`src/rtl/gb_bootbus_ctrl.sv`:
```
// gb_bootbus_ctrl
// Bus sequencer between the CPU / OAM-DMA requesters and the boot ROM plus
// cartridge bus. It arbitrates in IDLE, decodes the granted access to the
// boot ROM, the hide register or the external bus, and runs a fixed
// SETUP -> STROBE -> [WAIT] -> DONE sequence. It returns read data with a
// one-cycle ack.
//
// Ports
//   clk, reset            system clock, async active-high reset
//   cpu_req/we/adr/dout   CPU request (level, held until cpu_ack)
//   cpu_din, cpu_ack      CPU read data and completion pulse
//   dma_req/adr           DMA read request (level, held until dma_ack)
//   dma_din, dma_ack      DMA read data and completion pulse
//   rom_adr, rom_read     boot ROM address and edge-sensitive read strobe
//   rom_write_reg         hide-register write pulse
//   rom_dout, rom_hide    boot ROM data, 1 = boot ROM unmapped
//   ext_adr/dout/rd/wr    cartridge address, write data, strobes
//   ext_din               cartridge read data
//
// state  | meaning
// IDLE   | waiting for a request; arbitration and decode happen here
// SETUP  | address/data outputs settled, no strobe
// STROBE | first strobe cycle (rom_read, rom_write_reg, ext_rd or ext_wr)
// WAIT   | extra external strobe cycles, wait_cnt counts down to 0
// DONE   | strobes low, ack to the granted requester for one cycle
module gb_bootbus_ctrl #(
    parameter int          EXT_WAIT = 1,
    parameter logic [15:0] HIDE_ADR = 16'hFF50
) (
    input  logic        clk,
    input  logic        reset,
    input  logic        cpu_req,
    input  logic        cpu_we,
    input  logic [15:0] cpu_adr,
    input  logic [7:0]  cpu_dout,
    output logic [7:0]  cpu_din,
    output logic        cpu_ack,
    input  logic        dma_req,
    input  logic [15:0] dma_adr,
    output logic [7:0]  dma_din,
    output logic        dma_ack,
    output logic [7:0]  rom_adr,
    output logic        rom_read,
    output logic        rom_write_reg,
    input  logic [7:0]  rom_dout,
    input  logic        rom_hide,
    output logic [15:0] ext_adr,
    output logic [7:0]  ext_dout,
    output logic        ext_rd,
    output logic        ext_wr,
    input  logic [7:0]  ext_din
);

    typedef enum logic [2:0] {
        ST_IDLE,
        ST_SETUP,
        ST_STROBE,
        ST_WAIT,
        ST_DONE
    } state_t;

    typedef enum logic [1:0] {
        K_ROM,
        K_REG,
        K_EXT
    } kind_t;

    localparam bit         HAS_WAIT  = (EXT_WAIT != 0);
    localparam logic [2:0] WAIT_LOAD = HAS_WAIT ? 3'(EXT_WAIT - 1) : 3'd0;

    state_t     state;
    kind_t      kind_q;
    logic       we_q;
    logic       owner_dma;
    logic       last_dma;
    logic [2:0] wait_cnt;

    logic        grant_dma;
    logic        grant_cpu;
    logic        sel_we;
    logic [15:0] sel_adr;
    kind_t       sel_kind;
    logic        last_strobe;
    logic [7:0]  rd_data;

    // Round-robin only matters when both request; last_dma resets to 1 so the
    // CPU wins the first contested grant.
    always_comb begin
        grant_dma = dma_req && (!cpu_req || !last_dma);
        grant_cpu = cpu_req && !grant_dma;
        sel_adr   = grant_dma ? dma_adr : cpu_adr;
        sel_we    = grant_dma ? 1'b0 : cpu_we;
        if (sel_adr == HIDE_ADR)
            sel_kind = K_REG;
        else if (!sel_we && (sel_adr[15:8] == 8'h00) && !rom_hide)
            sel_kind = K_ROM;
        else
            sel_kind = K_EXT;
    end

    // The edge that ends the last strobe cycle samples the read data.
    always_comb begin
        last_strobe = 1'b0;
        if (state == ST_STROBE)
            last_strobe = !((kind_q == K_EXT) && HAS_WAIT);
        else if (state == ST_WAIT)
            last_strobe = (wait_cnt == 3'd0);
        case (kind_q)
            K_ROM:   rd_data = rom_dout;
            K_EXT:   rd_data = ext_din;
            default: rd_data = 8'hFF;
        endcase
    end

    always_ff @(posedge clk or posedge reset) begin
        if (reset) begin
            state         <= ST_IDLE;
            kind_q        <= K_EXT;
            we_q          <= 1'b0;
            owner_dma     <= 1'b0;
            last_dma      <= 1'b1;
            wait_cnt      <= 3'd0;
            cpu_din       <= 8'hFF;
            cpu_ack       <= 1'b0;
            dma_din       <= 8'hFF;
            dma_ack       <= 1'b0;
            rom_adr       <= 8'h00;
            rom_read      <= 1'b0;
            rom_write_reg <= 1'b0;
            ext_adr       <= 16'h0000;
            ext_dout      <= 8'h00;
            ext_rd        <= 1'b0;
            ext_wr        <= 1'b0;
        end else begin
            case (state)
                ST_IDLE: begin
                    if (cpu_req || dma_req) begin
                        state     <= ST_SETUP;
                        last_dma  <= grant_dma;
                        owner_dma <= grant_dma;
                        kind_q    <= sel_kind;
                        we_q      <= sel_we;
                        rom_adr   <= sel_adr[7:0];
                        ext_adr   <= sel_adr;
                        if (grant_cpu && cpu_we)
                            ext_dout <= cpu_dout;
                    end
                end
                ST_SETUP: begin
                    state <= ST_STROBE;
                    case (kind_q)
                        K_ROM: rom_read <= 1'b1;
                        K_REG: rom_write_reg <= we_q;
                        default: begin
                            ext_rd <= !we_q;
                            ext_wr <= we_q;
                        end
                    endcase
                end
                ST_STROBE: begin
                    if ((kind_q == K_EXT) && HAS_WAIT) begin
                        state    <= ST_WAIT;
                        wait_cnt <= WAIT_LOAD;
                    end else begin
                        state <= ST_DONE;
                    end
                end
                ST_WAIT: begin
                    if (wait_cnt == 3'd0)
                        state <= ST_DONE;
                    else
                        wait_cnt <= wait_cnt - 3'd1;
                end
                ST_DONE: begin
                    state   <= ST_IDLE;
                    cpu_ack <= 1'b0;
                    dma_ack <= 1'b0;
                end
                default: state <= ST_IDLE;
            endcase

            if (last_strobe) begin
                rom_read      <= 1'b0;
                rom_write_reg <= 1'b0;
                ext_rd        <= 1'b0;
                ext_wr        <= 1'b0;
                cpu_ack       <= !owner_dma;
                dma_ack       <= owner_dma;
                // Writes return nothing, so the din registers keep their value.
                if (!we_q) begin
                    if (owner_dma)
                        dma_din <= rd_data;
                    else
                        cpu_din <= rd_data;
                end
            end
        end
    end

endmodule

```
`config.mk`:
```
export PLATFORM = ihp-sg13g2
export DESIGN_NAME = gb_bootbus_ctrl
export DESIGN_NICKNAME = d
export VERILOG_FILES = /design/src/rtl/gb_bootbus_ctrl.sv
export SDC_FILE = /design/constraint.sdc
export NUM_CORES = 1
export LEC_CHECK = 0
export ABC_AREA = 1
export BUFFER_PORTS_ARGS = -buffer_cell sg13g2_buf_2
export CAP_MARGIN = 20
export CORE_MARGIN = 20
export CORE_UTILIZATION = 35
export CTS_BUF_LIST = sg13g2_buf_2
export DETAILED_ROUTE_END_ITERATION = 8
export REMOVE_ABC_BUFFERS = 1
export SETUP_SLACK_MARGIN = 0.5
export SYNTH_ARGS = -nofsm -noshare
export SYNTH_HDL_FRONTEND = slang
export SYNTH_SLANG_ARGS = --single-unit
export TNS_END_PERCENT = 10
```
`constraint.sdc`:
```
create_clock -name clk -period 3.62 [get_ports clk]
set_clock_uncertainty 0.1 [all_clocks]
set_input_delay 0.362 -clock clk [delete_from_list [all_inputs] [get_ports clk]]
set_output_delay 0.362 -clock clk [all_outputs]
set_load 0.01 [all_outputs]
```
* After elaboration in Yosys (flattened, before gate mapping)
Index checks and enable logic that the tools add are counted.
** Storage, ports and cells
- Bits in registers :: 65
- Bits of input ports :: 62
- Output and inout port bits :: 54
- Word-level logic and storage cells :: 95
** Operators by class
- $add $sub $neg :: 1
- Eq/ne operators :: 12
- Muxes and demuxes :: 29
- Bitwise operators :: 2
- Reductions and logical operators :: 34
** Operators by type and width (number)
- 1-bit two-way mux :: 18
- 16-bit == test (second input constant) :: 1
- 16-bit two-way mux :: 1
- 8-bit one-hot mux with 2 select lines :: 1
- 3-bit two-way mux :: 5
- 3-bit one-hot mux with 4 select lines :: 1
- 3-bit AND reduction :: 4
- 2-bit AND reduction :: 5
- 2-bit nonzero test :: 5
- 1-bit zero test :: 8
- 8-bit zero test :: 1
- 3-bit by 2-bit == test with 1-bit output (second input constant) :: 2
- 3-bit zero test :: 2
- 2-bit by 1-bit inequality test with 1-bit output (second input constant) :: 3
- 3-bit one-hot mux with 2 select lines :: 1
- 1-bit logical AND :: 5
- 2-bit two-way mux :: 2
- 2-bit inequality test (second input constant) :: 2
- 3-bit by 1-bit == test with 1-bit output (second input constant) :: 1
- 3-bit == test (second input constant) :: 1
- 3-bit by 1-bit subtractor with 3-bit output (second input constant) :: 1
- 2-bit by 1-bit == test with 1-bit output (second input constant) :: 1
- 2-bit == test (second input constant) :: 1
- 2-bit zero test :: 1
- other kinds (3) :: 5

* Depth between registers and ports, before layout
- Depth in word-level cells :: 9
- Mapped depth :: 13
- Mapped depth without buffers :: 12

* Worst setup path after synthesis
OpenSTA, ideal clock, no wires.
- Path type :: in2reg
- From :: input dma_req
- To :: register kind_q[1]
- Setup time :: 0.118 ns
- Arrival time :: 1.051 ns
- Required time :: 3.402 ns
- Setup slack :: 2.351 ns
- Stages :: 12
- Path buffers :: 2
- Cells stage by stage :: buf_8 nand2_2 buf_8 nand2_2 nand2_2 nor2_2 nand2_2 nor2_2 nand2_2 nand2_2 nand2_2 nand2_2
** On the way
- Longest elaborated chain between the ends :: 7
- Elaborated cells between the ends (all ways) :: 12
- Those cells by class :: eq/ne (1); mux (4); reduce/logical (7)
** RTL lines
- from (decl) :: line 38 : input logic dma_req,
- 1-bit logical AND :: line 89 : grant_dma = dma_req && (!cpu_req || !last_dma);
- 16-bit two-way mux / 1-bit two-way mux (equally long branches) :: line 91, 92
- 8-bit zero test / 1-bit zero test (equally long branches) :: line 95 : else if (!sel_we && (sel_adr[15:8] == 8'h00) && !rom_hide)
- 1-bit logical AND (2 in series) :: line 95
- 2-bit two-way mux :: line 95
- 2-bit two-way mux :: line 93 : if (sel_adr == HIDE_ADR)
- to (signal assigned) :: line 141 : kind_q <= sel_kind;
- to (decl) :: line 72 : kind_t kind_q;
Parallel ways exist; a longest one is shown, timed or not.
A chain may end at the register's enable or synchronous reset.

* Final worst setup path
- From :: register last_dma
- To :: register kind_q[1]
** On the way
- Longest elaborated chain between the ends :: 9
- Elaborated cells between the ends (all ways) :: 12
- Those cells by class :: eq/ne (1); mux (4); reduce/logical (7)
** RTL lines
- from (decl) :: line 75 : logic last_dma;
- from (signal assigned) :: line 139 : last_dma <= grant_dma;
- 1-bit zero test (*) :: line 89
- 1-bit logical OR (*) :: line 89
- 1-bit logical AND (*) :: line 89
- 16-bit two-way mux / 1-bit two-way mux (equally long branches) :: line 91, 92
- 8-bit zero test / 1-bit zero test (equally long branches) :: line 95
- 1-bit logical AND (2 in series) :: line 95
- 2-bit two-way mux :: line 95
- 2-bit two-way mux (*) :: line 93
Mark *: on every way between the ends. The rest lies on a longest branch, timed or not.

==> metrics.md <==
| Metric | Value |
|---|---|
| Outcome | complete, but fails checks |
| Failing checks | fanout limit |
| Drt via density | 5.135 |
| Worst setup SP type | flop |
| Post-CTS Hold Buffers | 0 |
| Clock Path Buffers | 2 |
| Crit. End Element | flop |
| Wl on Metal2 | 5.170 mm |
| Initial antenna violation count | 0 |
| Tot Pwr | 2288 uW |
| Top reg by flops | ext_adr |
| DR WL Metal4 | 53 um |
| Critical-path cell list | inv_4 -> nand2_2 -> nand2_2 -> buf_1 -> buf_1 -> nand2b_1 -> nand2_1 -> nand2_1 -> nor2_1 -> nand3_1 -> nand2_2 -> nand2_2 -> nand2_2 |
| Storage element area | 0.002792 mm^2 |
| Die X | 163.3 um |
| Critical path class | reg2reg |
| Sum of negative setup slack | 0 ns |
| Crit path launch | last_dma |
| Post-synthesis cell count | 331 |
| CTS Sinks | 57 |
| Routed vias | 2439 |
| Routability congestion estimate | 0.5881 |
| N_taps | 0 |
| Multi-input gate area | 0.001985 mm^2 |
| Max Used Layer | Metal4 |
| Max_cap viols | 0 |
| Endpoints failing hold | 0 |
| Die area | 0.02666 mm^2 |
| Initial DRC Count | 76 |
| Nets | 532 |
| Crit path max fanout | 8 |
| Clock Latency Late Sink | 0.31 ns |
| HP Class | in2reg |
| Row cnt | 31 |
| Antenna-violating nets left | 0 |
| Final setup vio count | 0 |
| Worst Path Buf+Inv | 3 |
| Number of synthesized register bits | 57 |
| TritonCTS clock tree | built |
| Rel. slew slack | 85.02% |
| RSZ-0062 raised after global routing | false |
| Worst hold path startpoint | cpu_dout[5] |
| PortBufs | 115 |
| Post CTS Setup Buffer Count | 0 |
| Most frequent CP cell | nand2_2 |
| Number of global-route vias before repair | 2695 |
| Slowest cell on crit path | buf_1 |
| Clock transition at path regs | 0.05 ns |
| Worst Max-Slew Pin Slew | 0.3756 ns |
| Number of diodes | 0 |
| Leak | 0.5242 uW |
| Largest cells by area after synthesis | dfrbpq_1 52%, nand2_1 6.1%, o21ai_1 6.1% |
| YS warnings | 1 |
| Post-Syn Area | 0.005320 mm^2 |
| WP data required | 3.71 ns |
| Max FFs per register | 9 |
| Hpwl dp | 9.384 mm |
| CTS root buf | buf_2 |
| Metal3 Wirelength | 6.022 mm |
| Area Growth Syn to Fin | 22.10% |
| Cts repair resizes | 0 |
| Synth cell types | 27 |
| Tmin final | 1.547 ns |
| Drt drc | 0 |
| Register area share after synthesis | 52.49% |
| FF-to-FF Start | last_dma |
| Max Slew Vio Count | 0 |
| Crit path largest cell delay | 0.21 ns |
| Post-layout util | 45.11% |
| Synth area leader | dfrbpq_1 |
| TritonCTS buffer count | 17 |
| Gr usage total | 5.749% |
| Crit share post-route | 42.73% |
| Largest delay contributor family on the critical path | simple AND/OR/NAND/NOR gates |
| H-tree levels | 4 |
| Height of the die | 163.3 um |
| I/O Pins | 116 |
| Syn Area/Cell | 16.07 um^2 |
| Final WL | 11.25 mm |
| Share of cells above drive strength 1 | 37.26% |
| Core area | 0.01440 mm^2 |
| Max-fanout violation count | 1 |
| Worst EP arrival | 1.64 ns |
| Largest net degree at the start of global routing | 17 |
| GRT Residual Overflow | 0 |
| Initial Util | 36.95% |
| Area share of the largest cell type after synthesis | 52.49% |
| Peak Freq | 0.6465 GHz |
| Worst IR drop on VDD | 4497 uV |
| First-pass GRT wire length | 16.92 mm |
| PwrDens | 352.3 mW/mm^2 |
| Fillers | 902 |
| WL per Instance | 23.68 um |
| Drt pass-1 iters | 4 |
layout make-up:
type / count / area share (%)
clock inverter: 7 / 0.5866
clock buffer: 17 / 2.374
timing repair buffer: 140 / 18.85
multi-input combinational: 202 / 30.56
sequential: 57 / 42.99
inverter: 52 / 4.637
cells in the mapped netlist (all sizes together):
library cell	number
a21o	1
a21oi	8
a22oi	8
buf	20
dfrbpq	57
inv	52
mux2	14
nand2	72
nand2b	20
nand3	10
nor2	21
nor2b	4
nor3	5
nor4	2
o21ai	36
xor2	1
power breakdown:
group	internal [uW]	switching, uW	total (uW)
logic	336	381	717
registers	1230	106	1330
clock network	96.4	140	237
total	1660	627	2290
kinds of logic (layout without fill, tap and decap cells):
| logic type | after synthesis | in the layout | synth area share, % |
|---|---|---|---|
| compound gates | 53 | 53 | 9.579 |
| xor+xnor | 1 | 1 | 0.2729 |
| buf+inv | 72 | 216 | 10.20 |
| flops | 57 | 57 | 52.49 |
| mux | 14 | 14 | 4.775 |
| simple gates | 134 | 134 | 22.68 |
stage by stage:
stage | instances | setup WS [ns] | hold slack (ns) | cell area (um^2)
6_report | 475 | 2.073 | 0.1442 | 6496
5_1_grt | 475 | 1.915 | 0.08475 | 6496
4_1_cts | 475 | 2.068 | 0.1265 | 6496
3_5_place_dp | 451 | 1.807 | 0.1712 | 6303
3_3_place_gp | 451 | 1.798 | 0.1673 | 6303
2_1_floorplan | 311 | 1.517 | 0.1562 | 5079
path summary, 6_finish.rpt:
check / to / slack [ns] / depth (start not counted)
min in group asynchronous: dma_din[3] / 0.32 / 2
setup / recovery: kind_q[1] / 2.07 / 13
setup reg to reg: kind_q[1] / 2.07 / 13
hold reg to reg: wait_cnt[2] / 0.18 / 1
max in group asynchronous: ext_adr[14] / 2.27 / 6
hold / removal: ext_dout[5] / 0.14 / 2
placed cells by master (no fill, tap or decap), drive strengths merged:
cell and n:
a22oi 8, dfrbpq 57, a21oi 8, nor4 2
nand3 10, nor2 21, mux2 14, nor2b 4
inv 59, a21o 1, nor3 5, xor2 1
nand2b 20, o21ai 36, buf 157, nand2 72
per-layer routing:
metal | vias to the layer above | track usage (%)
Metal5 | - | 0
Metal4 | 0 | 0
Metal3 | 7 | 10.82
Metal2 | 1078 | 12.28
Metal1 | 1354 | -
Note: power is estimated with default switching activity, not from simulation.
